==> src/rtl/id_ex_stage_if.sv <==
// ----------------------------------------------------------------------------
// id_ex_stage_if
// Bundle between decode, the register file, writeback, execute and the ID/EX
// pipeline register.
//
// Signals
//   decode side : in_valid, in_ready, in_rs, in_rt, in_rd, in_imm, in_alu_op,
//                 in_reg_we, in_mem_re, in_mem_we
//   reg file    : rd1, rd2 (read data for in_rs / in_rt)
//   writeback   : wb_we, wb_addr, wb_data (same-cycle register-file write)
//   control     : stall (downstream hold), flush (taken branch)
//   execute side: ex_valid, ex_op_a, ex_op_b, ex_imm, ex_rs, ex_rt, ex_rd,
//                 ex_alu_op, ex_reg_we, ex_mem_re, ex_mem_we
//   hazard      : load_use_hazard
//
// Modports
//   master : surrounding pipeline (drives decode/rf/wb/control inputs)
//   slave  : the ID/EX stage itself
// ----------------------------------------------------------------------------
interface id_ex_stage_if #(
   parameter int N = 5,
   parameter int M = 32
);
   logic         in_valid;
   logic         in_ready;
   logic [N-1:0] in_rs;
   logic [N-1:0] in_rt;
   logic [N-1:0] in_rd;
   logic [M-1:0] rd1;
   logic [M-1:0] rd2;
   logic [M-1:0] in_imm;
   logic [3:0]   in_alu_op;
   logic         in_reg_we;
   logic         in_mem_re;
   logic         in_mem_we;
   logic         wb_we;
   logic [N-1:0] wb_addr;
   logic [M-1:0] wb_data;
   logic         stall;
   logic         flush;
   logic         ex_valid;
   logic [M-1:0] ex_op_a;
   logic [M-1:0] ex_op_b;
   logic [M-1:0] ex_imm;
   logic [N-1:0] ex_rs;
   logic [N-1:0] ex_rt;
   logic [N-1:0] ex_rd;
   logic [3:0]   ex_alu_op;
   logic         ex_reg_we;
   logic         ex_mem_re;
   logic         ex_mem_we;
   logic         load_use_hazard;

   modport master (
      output in_valid, in_rs, in_rt, in_rd, rd1, rd2, in_imm, in_alu_op,
             in_reg_we, in_mem_re, in_mem_we, wb_we, wb_addr, wb_data,
             stall, flush,
      input  in_ready, ex_valid, ex_op_a, ex_op_b, ex_imm, ex_rs, ex_rt,
             ex_rd, ex_alu_op, ex_reg_we, ex_mem_re, ex_mem_we,
             load_use_hazard
   );

   modport slave (
      input  in_valid, in_rs, in_rt, in_rd, rd1, rd2, in_imm, in_alu_op,
             in_reg_we, in_mem_re, in_mem_we, wb_we, wb_addr, wb_data,
             stall, flush,
      output in_ready, ex_valid, ex_op_a, ex_op_b, ex_imm, ex_rs, ex_rt,
             ex_rd, ex_alu_op, ex_reg_we, ex_mem_re, ex_mem_we,
             load_use_hazard
   );
endinterface

==> src/rtl/id_ex_stage.sv <==
// ----------------------------------------------------------------------------
// id_ex_stage
// Pipeline register between decode and execute. Captures both operands, the
// immediate, register numbers and decoded control once per cycle. A writeback
// landing in the same cycle is bypassed into the captured operands because the
// register file only commits on the clock edge. A load followed by a dependent
// instruction produces one bubble; stall holds the stage, flush empties it.
//
// Ports
//   clk   : system clock, all state on posedge
//   rst_n : asynchronous active-low reset, clears every ex_* output
//   bus   : id_ex_stage_if.slave (decode, reg file, writeback, control,
//           execute-side outputs, load_use_hazard, in_ready)
// ----------------------------------------------------------------------------
module id_ex_stage #(
   parameter int N = 5,
   parameter int M = 32
) (
   input logic          clk,
   input logic          rst_n,
   id_ex_stage_if.slave bus
);

   // Register 0 reads as zero; a matching writeback beats the stale read data.
   // wb_addr==0 can never bypass since src==0 is resolved first.
   function automatic logic [M-1:0] sel_operand(
      input logic [N-1:0] src,
      input logic [M-1:0] rf_data,
      input logic         wb_we,
      input logic [N-1:0] wb_addr,
      input logic [M-1:0] wb_data
   );
      if (src == '0)
         return '0;
      else if (wb_we && (wb_addr == src))
         return wb_data;
      else
         return rf_data;
   endfunction

   // ---- p0: operand select / hazard detect (combinational) ----
   logic [M-1:0] op_a_p0;
   logic [M-1:0] op_b_p0;
   logic         hazard_p0;
   logic         clear_p0;
   logic         load_p0;

   // ---- p1: captured ID/EX state ----
   logic         vld_p1;
   logic [M-1:0] op_a_p1;
   logic [M-1:0] op_b_p1;
   logic [M-1:0] imm_p1;
   logic [N-1:0] rs_p1;
   logic [N-1:0] rt_p1;
   logic [N-1:0] rd_p1;
   logic [3:0]   alu_op_p1;
   logic         reg_we_p1;
   logic         mem_re_p1;
   logic         mem_we_p1;

   always_comb begin
      op_a_p0 = sel_operand(bus.in_rs, bus.rd1, bus.wb_we, bus.wb_addr, bus.wb_data);
      op_b_p0 = sel_operand(bus.in_rt, bus.rd2, bus.wb_we, bus.wb_addr, bus.wb_data);

      hazard_p0 = vld_p1 & mem_re_p1 & (rd_p1 != '0) & bus.in_valid &
                  ((rd_p1 == bus.in_rs) | (rd_p1 == bus.in_rt));

      // flush wins over stall; a bubble is only inserted when not stalled.
      clear_p0 = bus.flush | (~bus.stall & hazard_p0);
      load_p0  = ~bus.flush & ~bus.stall & ~hazard_p0;
   end

   assign bus.load_use_hazard = hazard_p0;
   assign bus.in_ready        = ~bus.stall & ~hazard_p0;

   // ---- p0 -> p1 boundary ----
   always_ff @(posedge clk or negedge rst_n) begin
      if (!rst_n) begin
         vld_p1    <= 1'b0;
         op_a_p1   <= '0;
         op_b_p1   <= '0;
         imm_p1    <= '0;
         rs_p1     <= '0;
         rt_p1     <= '0;
         rd_p1     <= '0;
         alu_op_p1 <= '0;
         reg_we_p1 <= 1'b0;
         mem_re_p1 <= 1'b0;
         mem_we_p1 <= 1'b0;
      end else if (clear_p0) begin
         vld_p1    <= 1'b0;
         op_a_p1   <= '0;
         op_b_p1   <= '0;
         imm_p1    <= '0;
         rs_p1     <= '0;
         rt_p1     <= '0;
         rd_p1     <= '0;
         alu_op_p1 <= '0;
         reg_we_p1 <= 1'b0;
         mem_re_p1 <= 1'b0;
         mem_we_p1 <= 1'b0;
      end else if (load_p0) begin
         vld_p1    <= bus.in_valid;
         op_a_p1   <= op_a_p0;
         op_b_p1   <= op_b_p0;
         imm_p1    <= bus.in_imm;
         rs_p1     <= bus.in_rs;
         rt_p1     <= bus.in_rt;
         rd_p1     <= bus.in_rd;
         alu_op_p1 <= bus.in_alu_op;
         // An invalid slot must never carry live side-effect controls.
         reg_we_p1 <= bus.in_valid & bus.in_reg_we;
         mem_re_p1 <= bus.in_valid & bus.in_mem_re;
         mem_we_p1 <= bus.in_valid & bus.in_mem_we;
      end
   end

   assign bus.ex_valid  = vld_p1;
   assign bus.ex_op_a   = op_a_p1;
   assign bus.ex_op_b   = op_b_p1;
   assign bus.ex_imm    = imm_p1;
   assign bus.ex_rs     = rs_p1;
   assign bus.ex_rt     = rt_p1;
   assign bus.ex_rd     = rd_p1;
   assign bus.ex_alu_op = alu_op_p1;
   assign bus.ex_reg_we = reg_we_p1;
   assign bus.ex_mem_re = mem_re_p1;
   assign bus.ex_mem_we = mem_we_p1;

endmodule

==> src/flat_wrapper.sv <==
// flat-port wrapper written by rule: the top's interface ports become plain ports
module id_ex_stage_flat 
#(
   parameter int N = 5,
   parameter int M = 32
)
  (clk, rst_n, bus_in_valid, bus_in_rs, bus_in_rt, bus_in_rd, bus_rd1, bus_rd2, bus_in_imm, bus_in_alu_op, bus_in_reg_we, bus_in_mem_re, bus_in_mem_we, bus_wb_we, bus_wb_addr, bus_wb_data, bus_stall, bus_flush, bus_in_ready, bus_ex_valid, bus_ex_op_a, bus_ex_op_b, bus_ex_imm, bus_ex_rs, bus_ex_rt, bus_ex_rd, bus_ex_alu_op, bus_ex_reg_we, bus_ex_mem_re, bus_ex_mem_we, bus_load_use_hazard);
  id_ex_stage_if #(.N(N), .M(M)) bus_i ();
  input logic clk;
  input logic rst_n;
  input wire logic [$bits(bus_i.in_valid)-1:0] bus_in_valid;
  input wire logic [$bits(bus_i.in_rs)-1:0] bus_in_rs;
  input wire logic [$bits(bus_i.in_rt)-1:0] bus_in_rt;
  input wire logic [$bits(bus_i.in_rd)-1:0] bus_in_rd;
  input wire logic [$bits(bus_i.rd1)-1:0] bus_rd1;
  input wire logic [$bits(bus_i.rd2)-1:0] bus_rd2;
  input wire logic [$bits(bus_i.in_imm)-1:0] bus_in_imm;
  input wire logic [$bits(bus_i.in_alu_op)-1:0] bus_in_alu_op;
  input wire logic [$bits(bus_i.in_reg_we)-1:0] bus_in_reg_we;
  input wire logic [$bits(bus_i.in_mem_re)-1:0] bus_in_mem_re;
  input wire logic [$bits(bus_i.in_mem_we)-1:0] bus_in_mem_we;
  input wire logic [$bits(bus_i.wb_we)-1:0] bus_wb_we;
  input wire logic [$bits(bus_i.wb_addr)-1:0] bus_wb_addr;
  input wire logic [$bits(bus_i.wb_data)-1:0] bus_wb_data;
  input wire logic [$bits(bus_i.stall)-1:0] bus_stall;
  input wire logic [$bits(bus_i.flush)-1:0] bus_flush;
  output wire logic [$bits(bus_i.in_ready)-1:0] bus_in_ready;
  output wire logic [$bits(bus_i.ex_valid)-1:0] bus_ex_valid;
  output wire logic [$bits(bus_i.ex_op_a)-1:0] bus_ex_op_a;
  output wire logic [$bits(bus_i.ex_op_b)-1:0] bus_ex_op_b;
  output wire logic [$bits(bus_i.ex_imm)-1:0] bus_ex_imm;
  output wire logic [$bits(bus_i.ex_rs)-1:0] bus_ex_rs;
  output wire logic [$bits(bus_i.ex_rt)-1:0] bus_ex_rt;
  output wire logic [$bits(bus_i.ex_rd)-1:0] bus_ex_rd;
  output wire logic [$bits(bus_i.ex_alu_op)-1:0] bus_ex_alu_op;
  output wire logic [$bits(bus_i.ex_reg_we)-1:0] bus_ex_reg_we;
  output wire logic [$bits(bus_i.ex_mem_re)-1:0] bus_ex_mem_re;
  output wire logic [$bits(bus_i.ex_mem_we)-1:0] bus_ex_mem_we;
  output wire logic [$bits(bus_i.load_use_hazard)-1:0] bus_load_use_hazard;
  assign bus_i.in_valid = bus_in_valid;
  assign bus_i.in_rs = bus_in_rs;
  assign bus_i.in_rt = bus_in_rt;
  assign bus_i.in_rd = bus_in_rd;
  assign bus_i.rd1 = bus_rd1;
  assign bus_i.rd2 = bus_rd2;
  assign bus_i.in_imm = bus_in_imm;
  assign bus_i.in_alu_op = bus_in_alu_op;
  assign bus_i.in_reg_we = bus_in_reg_we;
  assign bus_i.in_mem_re = bus_in_mem_re;
  assign bus_i.in_mem_we = bus_in_mem_we;
  assign bus_i.wb_we = bus_wb_we;
  assign bus_i.wb_addr = bus_wb_addr;
  assign bus_i.wb_data = bus_wb_data;
  assign bus_i.stall = bus_stall;
  assign bus_i.flush = bus_flush;
  assign bus_in_ready = bus_i.in_ready;
  assign bus_ex_valid = bus_i.ex_valid;
  assign bus_ex_op_a = bus_i.ex_op_a;
  assign bus_ex_op_b = bus_i.ex_op_b;
  assign bus_ex_imm = bus_i.ex_imm;
  assign bus_ex_rs = bus_i.ex_rs;
  assign bus_ex_rt = bus_i.ex_rt;
  assign bus_ex_rd = bus_i.ex_rd;
  assign bus_ex_alu_op = bus_i.ex_alu_op;
  assign bus_ex_reg_we = bus_i.ex_reg_we;
  assign bus_ex_mem_re = bus_i.ex_mem_re;
  assign bus_ex_mem_we = bus_i.ex_mem_we;
  assign bus_load_use_hazard = bus_i.load_use_hazard;
  id_ex_stage #(.N(N), .M(M)) u_core (.clk(clk), .rst_n(rst_n), .bus(bus_i));
endmodule
==> config.mk <==
export PLATFORM = ihp-sg13g2
export DESIGN_NAME = id_ex_stage_flat
export DESIGN_NICKNAME = d
export VERILOG_FILES = /design/src/rtl/id_ex_stage_if.sv /design/src/rtl/id_ex_stage.sv /design/src/flat_wrapper.sv
export SDC_FILE = /design/constraint.sdc
export NUM_CORES = 1
export LEC_CHECK = 0
export BUFFER_PORTS_ARGS = -buffer_cell sg13g2_buf_4
export CAP_MARGIN = 10
export CORE_UTILIZATION = 52
export CTS_CLUSTER_SIZE = 7
export DETAILED_ROUTE_END_ITERATION = 8
export GPL_ROUTABILITY_DRIVEN = 0
export HOLD_SLACK_MARGIN = 0.03
export PLACE_DENSITY = 0.82
export RECOVER_POWER = 50
export SYNTH_ARGS = -nofsm -noshare
export SYNTH_HDL_FRONTEND = slang
export SYNTH_SLANG_ARGS = --single-unit
==> constraint.sdc <==
create_clock -name clk -period 1.31 [get_ports clk]
set_input_delay 0.131 -clock clk [delete_from_list [all_inputs] [get_ports clk]]
set_output_delay 0.131 -clock clk [all_outputs]
set_load 0.02 [all_outputs]
==> results of run 1 <==
[metrics by stage]
stage          power [uW]  setup TNS, ns  instance area [um2]  worst slack [ns]
2_1_floorplan        5910              0                13200            0.0592
3_3_place_gp         6570        -0.0733                17200           -0.0294
3_5_place_dp         6600          -3.95                17200           -0.0949
4_1_cts             11800         -0.317                19700            -0.131
5_1_grt             12100          -8.76                19700            -0.259
6_report            11800          -4.24                19700            -0.198
[sequential cells by signal (all words and copies together), names as in the netlist]
signal	count
u_core.bus.ex_valid	1
u_core.bus.ex_imm	32
u_core.bus.ex_rs	5
u_core.bus.ex_reg_we	1
u_core.bus.ex_mem_we	1
u_core.bus.ex_mem_re	1
u_core.bus.ex_alu_op	4
u_core.bus.ex_rt	5
u_core.bus.ex_op_b	32
u_core.bus.ex_rd	5
u_core.bus.ex_op_a	32
[cells by family after synthesis]
logic type	Yosys count
compound gates	305
buf+inv	146
simple gates	257
xor+xnor	20
flops	119
[cell type report]
type	instances	share of cell area, %
clock buffer	49	7.64
clock inverter	9	0.249
inverter	64	1.77
multi-input combinational	582	27.8
sequential	119	29.6
timing repair buffer	519	32.9
[synth_stat cells]
library cell	instances
nand4_1	1
buf_16	13
nor2b_1	53
nor4_2	3
xnor2_1	2
nand2_1	119
nor4_1	2
nor2_1	5
and2_1	5
buf_2	13
a21oi_1	119
nor3_2	2
buf_1	21
buf_8	21
a22oi_1	1
nand2b_1	3
inv_1	64
xor2_1	18
o21ai_1	185
and3_1	64
dfrbpq_1	119
buf_4	14
[layer usage]
metal	up-vias	part of all wire (%)	track usage [%]
Metal5	-	0.012	0
Metal4	2	7.7	1.23
Metal3	425	41	19.6
Metal2	3931	52	35.7
Metal1	3913	-	-
[power by group]
group | internal [uW] | switching [uW]
clock network | 3630 | 1480
logic | 741 | 731
registers | 5160 | 85.4
[final timing paths]
path / end
min reg2reg: u_core.bus.ex_op_a[19]$_DFFE_PN0P_
max reg2reg: u_core.bus.ex_op_b[2]$_DFFE_PN0P_
max in group asynchronous: u_core.bus.ex_op_a[9]$_DFFE_PN0P_
max: bus_in_ready
min in group asynchronous: u_core.bus.ex_op_a[21]$_DFFE_PN0P_
min: u_core.bus.ex_op_a[12]$_DFFE_PN0P_
[critical path: stages (launching register included)]
cell	delay (ns)
dfrbpq_2	0.22
xor2_1	0.16
nor3_2	0.07
a22oi_1	0.15
buf_2	0.14
buf_8	0.08
nor2_2	0.03
nor2_2	0.07
buf_8	0.09
[what timing repair did]
item | in CTS | in global routing
setup endpoints to repair | 99 | 114
gates resized for setup | 16 | 34
cloned | 0 | 0
setup buffers | 9 | 8
hold buffers | 53 | 2
pin swaps | 7 | 18
endpoints found under the hold margin | 53 | 2
==> run metrics, run 1 <==
initial core utilization 53.6%; final hold vios 0; status finished with violations; Fin Clk Skew 0.0121 ns; CP Max Fanout 5; final core occ 80.0%; Rows 41; pins over their fanout limit 1; initial antenna violation count 0; most common library cell in the layout ignoring fill and taps buf_4; GRT overflow 0; CTS Buf Count 49; core area 24600 um2; main combinational cell family by area after synthesis compound AO/OA/AOI/OAI gates; Worst R2R Start u_core.bus.ex_rd[0]$_DFFE_PN0P_; worst path arrival time 1.38 ns; Worst EP required 1.18 ns; fin worst setup slack -0.198 ns; clk slew on worst S/H paths 0.02 ns; Leak 0.518 uW; wire length on Metal2 21.0 mm; post-synth cell types 22; mux cell area share after synthesis 0%; Worst Hold Launch bus_rd1[12]; DRT Pass-1 Iters 5; die area 37700 um2; Nets 1496; largest net degree at the start of global routing 17; FF-to-FF path depth 10; Min-Delay Path Class in2reg; number of global-route vias before repair 8008; Post-Syn Area 13200 um2; final setup fails 65; Metal4 WL 3.11 mm; max-cap violation count 0; post-synth top area cell dfrbpq_1; Seq/Total Area, Yosys 44.2%; first-pass GRT wire length 58.0 mm; Slew headroom 88.8%; drt total wl 40.6 mm; Post-Syn Nets 1008; peak supply drop 9.80 mV; Yosys reg bits 119; Post-DP HPWL 28.3 mm; post-route minimum period 1.51 ns; Synth Instances 847; share of the synthesized area in the top cell type 44.2%; worst setup path startpoint u_core.bus.ex_rd[0]$_DFFE_PN0P_; Metal3 routed WL 16.5 mm; layout cell share with drive strength beyond 1 26.6%; simple-gate share of the synthesized area 18.2%; total global-route track usage 13.7%; complex-gate fraction of the synthesized area 21.0%; xor and xnor fraction of the mapped netlist area 2.20%; Diodes inserted 0; I/O Pins 282; multi-input logic area 5470 um2; CP Class reg2out; post-route DRC violation count 0; Cell Pwr Density 601 nW/um2; CTS tree built; CP endpoint kind output port; RSZ-0062 raised after global routing yes; DR vias 8271; Hold Worst Slack 0.0458 ns; violations in the final reports fanout limit, setup timing; Die Span Y 194 um; leading post-synthesis cells by cell area dfrbpq_1 (44%), o21ai_1 (13%), a21oi_1 (8.2%); CTS max path bufs 3; most frequent cells in the layout buf_4 (245), o21ai_1 (185), buf_1 (170); Die X 194 um; initial drt markers 650; FF-to-FF setup slack -0.11 ns; Synth-to-Final Area Change 49.3%; number of routed nets with antenna violations 0; hold depth 5; CTS sink cnt 119; H-tree levels 5; Mean Syn Cell Area 15.6 um2; tap cells 0; Synthesis Warnings 1; Skew-Pair Late Insertion Delay 0.37 ns; measured slew at the worst slew-check pin 0.281 ns; Non-Filler Instances 1342; fmax 0.663 GHz; Layout fillers 943; period utilisation layout 115%; via/cell ratio 6.16; Placed Cells 1214; Setup crit start kind register; PortBufs 281; Max Slew Vio Count 0; Clock Tree Root buf_8; Seq. cell area 5840 um2; DR WL/cell 30.2 um
(Power assumes the default switching activity.)
==> run 2: changes to the inputs <==
--- a/config.mk
+++ b/config.mk
@@ -7,12 +7,13 @@
 export LEC_CHECK = 0
 export BUFFER_PORTS_ARGS = -buffer_cell sg13g2_buf_4
 export CAP_MARGIN = 10
-export CORE_UTILIZATION = 52
+export CORE_UTILIZATION = 53
+export CTS_BUF_LIST = sg13g2_buf_4 sg13g2_buf_8
 export CTS_CLUSTER_SIZE = 7
 export DETAILED_ROUTE_END_ITERATION = 8
 export GPL_ROUTABILITY_DRIVEN = 0
 export HOLD_SLACK_MARGIN = 0.03
-export PLACE_DENSITY = 0.82
+export PLACE_DENSITY = 0.84
 export RECOVER_POWER = 50
 export SYNTH_ARGS = -nofsm -noshare
 export SYNTH_HDL_FRONTEND = slang
==> run metrics, run 2 (same netlist as run 1, synthesis figures left out) <==
status finished with violations (unchanged); violations in the final reports fanout limit, setup timing (unchanged); initial core utilization 54.1% (was 53.6%); Metal4 WL 1.58 mm (was 3.11 mm); Nets 1428 (was 1496); final hold vios 0 (unchanged); Diodes inserted 0 (unchanged); PortBufs 281 (unchanged); switching power 2060 uW (was 2300 uW); CTS max path bufs 3 (unchanged); clock power share 38.3% (was 43.2%); DP Area 17100 um2 (was 17200 um2); final setup fails 2 (was 65); most frequent cells in the layout buf_4 (232), o21ai_1 (185), buf_1 (179) (was buf_4 (245), o21ai_1 (185), buf_1 (170)); most common library cell in the layout ignoring fill and taps buf_4 (unchanged); DR vias 7518 (was 8271); Layout fillers 1107 (was 943); hold_buf cts 0 (was 53); post-layout instance area 18100 um2 (was 19700 um2); Synth-to-Final Area Change 37.0% (was 49.3%); Slew headroom 88.0% (was 88.8%); measured slew at the worst slew-check pin 0.301 ns (was 0.281 ns); RSZ-0062 raised after global routing yes (unchanged); power share of the combinational group 12.1% (was 12.4%); Fin Clk Skew 0.00687 ns (was 0.0121 ns); peak supply drop 17.2 mV (was 9.80 mV); CP endpoint kind output port (unchanged); max-cap violation count 0 (unchanged); Hold Worst Slack 0.0768 ns (was 0.0458 ns); post-route DRC violation count 0 (unchanged); I/O Pins 282 (unchanged); cell with the largest stage delay on the worst path dfrbpq_2 (unchanged); worst path arrival time 1.27 ns (was 1.38 ns); tap cells 0 (unchanged); number of global-route vias before repair 7398 (was 8008); internal power 8530 uW (was 9540 uW); worst path cell trace xor2_1 -> nor3_2 -> a22oi_1 -> buf_2 -> buf_8 -> nor2_2 -> nor2_2 -> buf_8 (unchanged); initial antenna violation count 0 (unchanged); CP Max Fanout 8 (was 5); Rows 41 (unchanged); total global-route track usage 12.4% (was 13.7%); period utilisation layout 107% (was 115%); largest net degree at the start of global routing 17 (unchanged); clk slew on worst S/H paths 0.02 ns (about the same); Die Span Y 193 um (was 194 um); Metal3 routed WL 15.2 mm (was 16.5 mm); sequential share of power 49.6% (was 44.3%); initial drt markers 467 (was 650); Clock Tree Root buf_8 (unchanged); layout cell share with drive strength beyond 1 26.1% (was 26.6%); fmax 0.715 GHz (was 0.663 GHz); CTS tree built (unchanged); Cell Pwr Density 585 nW/um2 (was 601 nW/um2); GRT overflow 0 (unchanged); Max Slew Vio Count 0 (unchanged); Skew-Pair Late Insertion Delay 0.30 ns (was 0.37 ns); Min-Delay Path Class in2reg (unchanged); DR WL/cell 28.0 um (was 30.2 um); CTS sink cnt 119 (unchanged); slowest stage delay, CP 0.21 ns (was 0.22 ns); die area 37200 um2 (was 37700 um2); wire length on Metal2 18.8 mm (was 21.0 mm); post-route minimum period 1.40 ns (was 1.51 ns); Worst EP required 1.18 ns (about the same); Die X 193 um (was 194 um); via/cell ratio 5.90 (was 6.16); Setup crit start kind register (unchanged); Sw Share 19.4% (about the same); pins over their fanout limit 1 (unchanged); H-tree levels 5 (unchanged); Leak 0.553 uW (was 0.518 uW); first-pass GRT wire length 52.4 mm (was 58.0 mm); DRT Pass-1 Iters 5 (unchanged); fin worst setup slack -0.0883 ns (was -0.198 ns); CP Class reg2out (unchanged); core area 24400 um2 (was 24600 um2); CTS Buf Count 49 (unchanged); drt total wl 35.6 mm (was 40.6 mm); Post-DP HPWL 28.2 mm (was 28.3 mm); number of routed nets with antenna violations 0 (unchanged)
run 2: routing by layer:
metal | vias up | share of wire (%) | GRT usage, %
Metal3 | 245 | 43 | 18.7
Metal4 | 2 | 4.4 | 0.156
Metal5 | - | 0.014 | 0
Metal1 | 3785 | - | -
Metal2 | 3486 | 53 | 32.3
run 2: timing repair:
item | 4_1_cts | 5_1_grt
setup endpoints to repair | 32 | 69
pin swaps | 8 | 5
gates resized for setup | 11 | 17
setup buffers | 8 | 7
run 2: per-stage QoR:
stage          total power [uW]  util (%)  instances  setup WS [ns]  TNS [ns]
3_3_place_gp               6560      69.9       1202         0.0169         0
3_5_place_dp               6590      69.9       1202        -0.0336    -0.223
2_1_floorplan              5910         -        847         0.0592         0
6_report                  10600      74.1       1274        -0.0883    -0.165
5_1_grt                   10900      74.1       1274         -0.145    -0.810
4_1_cts                   10600      75.2       1268        -0.0320   -0.0579
run 2: layout make-up:
cell class / count / area, um2 / area share (%)
sequential: 119 / 5840 / 32.3
inverter: 64 / 348 / 1.93
timing repair buffer: 451 / 5220 / 28.9
clock buffer: 49 / 1160 / 6.39
multi-input combinational: 582 / 5460 / 30.2
clock inverter: 9 / 49.0 / 0.271
run 2: worst paths after layout:
kind	from	endpoint	slack, ns	cells past startpoint
worst max-delay path	u_core.bus.ex_rd[2]$_DFFE_PN0P_	bus_in_ready	-0.09	8
worst min-delay path	bus_in_mem_we	u_core.bus.ex_mem_we$_DFFE_PN0P_	0.08	4
worst max register to register	u_core.bus.ex_rd[2]$_DFFE_PN0P_	u_core.bus.ex_op_a[29]$_DFFE_PN0P_	0.01	8
worst min register to register	u_core.bus.ex_op_b[0]$_DFFE_PN0P_	u_core.bus.ex_op_b[0]$_DFFE_PN0P_	0.28	2
max in group asynchronous	rst_n	u_core.bus.ex_imm[16]$_DFFE_PN0P_	0.49	3
min in group asynchronous	rst_n	u_core.bus.ex_op_a[10]$_DFFE_PN0P_	0.27	1
run 2: power groups by stage:
stage	clock network, uW	registers (uW)	logic, uW
2_1_floorplan	0	5370	535
3_3_place_gp	0	5270	1280
3_5_place_dp	0	5280	1310
4_1_cts	4060	5250	1330
5_1_grt	4260	5260	1380
6_report	4050	5240	1280
run 2: worst max-delay path, delay by kind of cell, from the launching register on:
kind / cells / cell delay [ns]
buffers and inverters: 3 / 0.28
AND/OR/NAND/NOR: 3 / 0.26
flip-flops: 1 / 0.21
XOR/XNOR: 1 / 0.12
AO/OA/AOI/OAI: 1 / 0.10
==> run 3: changes to the inputs <==
--- a/config.mk
+++ b/config.mk
@@ -7,13 +7,13 @@
 export LEC_CHECK = 0
 export BUFFER_PORTS_ARGS = -buffer_cell sg13g2_buf_4
 export CAP_MARGIN = 10
-export CORE_UTILIZATION = 53
+export CORE_UTILIZATION = 50
 export CTS_BUF_LIST = sg13g2_buf_4 sg13g2_buf_8
 export CTS_CLUSTER_SIZE = 7
 export DETAILED_ROUTE_END_ITERATION = 8
 export GPL_ROUTABILITY_DRIVEN = 0
 export HOLD_SLACK_MARGIN = 0.03
-export PLACE_DENSITY = 0.84
+export PLACE_DENSITY = 0.8
 export RECOVER_POWER = 50
 export SYNTH_ARGS = -nofsm -noshare
 export SYNTH_HDL_FRONTEND = slang
==> run metrics, run 3 (same netlist as run 1, synthesis figures left out) <==
status finished with violations (unchanged); violations in the final reports fanout limit, setup timing (unchanged); largest net degree at the start of global routing 17 (unchanged); DR WL/cell 27.2 um (was 28.0 um); switching power 2010 uW (was 2060 uW); total global-route track usage 11.8% (was 12.4%); initial drt markers 430 (was 467); Die X 197 um (was 193 um); Fin Clk Skew 0.00617 ns (was 0.00687 ns); measured slew at the worst slew-check pin 0.266 ns (was 0.301 ns); worst path arrival time 1.19 ns (was 1.27 ns); initial antenna violation count 0 (unchanged); Nets 1440 (was 1428); DR vias 7454 (was 7518); number of global-route vias before repair 7481 (was 7398); most frequent cells in the layout buf_4 (258), o21ai_1 (185), buf_1 (156) (was buf_4 (232), o21ai_1 (185), buf_1 (179)); Crit path max-delay family simple AND/OR/NAND/NOR gates (was buffers and inverters); peak supply drop 7.72 mV (was 17.2 mV); FF-to-FF setup slack 0.01 ns (about the same); Worst EP required 1.18 ns (about the same); CP Class reg2out (unchanged); first-pass GRT wire length 52.6 mm (was 52.4 mm); drt total wl 35.0 mm (was 35.6 mm); fmax 0.755 GHz (was 0.715 GHz); clk slew on worst S/H paths 0.02 ns (about the same); slowest stage delay, CP 0.21 ns (about the same); clock power share 38.0% (was 38.3%); Sw Share 19.0% (was 19.4%); final core occ 71.7% (was 74.1%); DRT Pass-1 Iters 5 (unchanged); PortBufs 281 (unchanged); most used cell, CP nor2_2; via/cell ratio 5.80 (was 5.90); die area 39000 um2 (was 37200 um2); number of routed nets with antenna violations 0 (unchanged); CP endpoint kind output port (unchanged); period utilisation layout 101% (was 107%); sequential share of power 49.6% (about the same); Diodes inserted 0 (unchanged); Max Slew Vio Count 0 (unchanged); fin worst setup slack -0.0147 ns (was -0.0883 ns); internal power 8560 uW (was 8530 uW); power share of the combinational group 12.4% (was 12.1%); core area 25700 um2 (was 24400 um2); Skew-Pair Late Insertion Delay 0.30 ns (about the same); Cell Pwr Density 574 nW/um2 (was 585 nW/um2); post-route DRC violation count 0 (unchanged); Worst Path Buf+Inv 2 (was 3); CTS Buf Count 49 (unchanged); Min-Delay Path Class in2reg (unchanged); Die Span Y 197 um (was 193 um); RSZ-0062 raised after global routing yes (unchanged); final hold vios 0 (unchanged); post-route minimum period 1.32 ns (was 1.40 ns); Setup crit start kind register (unchanged); worst path cell trace xor2_1 -> nor3_2 -> a22oi_1 -> buf_2 -> nor2_2 -> nor2_2 -> buf_8 (was xor2_1 -> nor3_2 -> a22oi_1 -> buf_2 -> buf_8 -> nor2_2 -> nor2_2 -> buf_8); power after layout 10600 uW (about the same); Rows 42 (was 41); Hold Worst Slack 0.0781 ns (was 0.0768 ns); Non-Filler Instances 1286 (was 1274); max-cap violation count 0 (unchanged); I/O Pins 282 (unchanged); Synth-to-Final Area Change 39.5% (was 37.0%); Placed Cells 1215 (was 1202); CTS sink cnt 119 (unchanged); CP Max Fanout 5 (was 8); most common library cell in the layout ignoring fill and taps buf_4 (unchanged); H-tree levels 5 (unchanged); Post-DP HPWL 28.3 mm (was 28.2 mm); CTS tree built (unchanged); Clock Tree Root buf_8 (unchanged); initial core utilization 51.4% (was 54.1%); cell with the largest stage delay on the worst path dfrbpq_2 (unchanged); layout cell share with drive strength beyond 1 28.5% (was 26.1%); CTS max path bufs 3 (unchanged); tap cells 0 (unchanged); pins over their fanout limit 1 (unchanged); Slew headroom 89.4% (was 88.0%); final setup fails 2 (unchanged); Leak 0.616 uW (was 0.553 uW); GRT overflow 0 (unchanged)
run 3: tightest hold or removal path, delay by kind of cell:
kind            cells  cell delay, ns
buf+inv             1            0.06
compound gates      2            0.09
simple gates        1            0.06
run 3: repair_timing:
action | CTS | global route
setup buffers | 8 | 4
hold buffers | 1 | 0
setup endpoints to repair | 45 | 101
hold endpoints to repair | 2 | 0
pin swaps | 3 | 5
resized for setup | 16 | 18
run 3: worst paths after layout:
path / cells past startpoint / start / to
worst min-delay path: 4 / bus_in_mem_we / u_core.bus.ex_mem_we$_DFFE_PN0P_
min in group asynchronous: 2 / rst_n / u_core.bus.ex_op_b[20]$_DFFE_PN0P_
max in group asynchronous: 3 / rst_n / u_core.bus.ex_imm[13]$_DFFE_PN0P_
worst max register to register: 8 / u_core.bus.ex_rd[2]$_DFFE_PN0P_ / u_core.bus.ex_op_b[15]$_DFFE_PN0P_
worst max-delay path: 7 / u_core.bus.ex_rd[2]$_DFFE_PN0P_ / bus_in_ready
worst min register to register: 2 / u_core.bus.ex_op_a[24]$_DFFE_PN0P_ / u_core.bus.ex_op_a[24]$_DFFE_PN0P_
run 3: final cells by class:
cell class	count	area [um2]
fillers	1206	7280
inverters	64	348
clock buffers	49	1160
multi-input cells	582	5460
clock inverters	9	49.0
flip-flops and latches	119	5840
repair buffers	463	5550
run 3: through the flow:
step | cell area, um2 | setup TNS, ns | setup slack (ns)
after floorplan | 13200 | 0 | 0.0592
after global placement | 17200 | 0 | 0.00345
after detailed placement | 17200 | -1.00 | -0.0532
after CTS | 18500 | -0.00325 | -0.00325
after global routing | 18400 | -3.70 | -0.113
final | 18400 | -0.0159 | -0.0147
run 3: per-layer routing:
metal   vias to the layer above  routed length (um)  track usage (%)
Metal4                        0                1780            0.796
Metal5                        -                   0                0
Metal1                     3806                   -                -
Metal2                     3414               18400             30.1
Metal3                      234               14900             17.7
run 3: power groups by stage:
stage	sequential (uW)	clock [uW]	combinational [uW]
6_report	5250	4010	1310
3_5_place_dp	5280	0	1320
2_1_floorplan	5370	0	535
4_1_cts	5250	4040	1340
3_3_place_gp	5280	0	1300
5_1_grt	5260	4230	1410
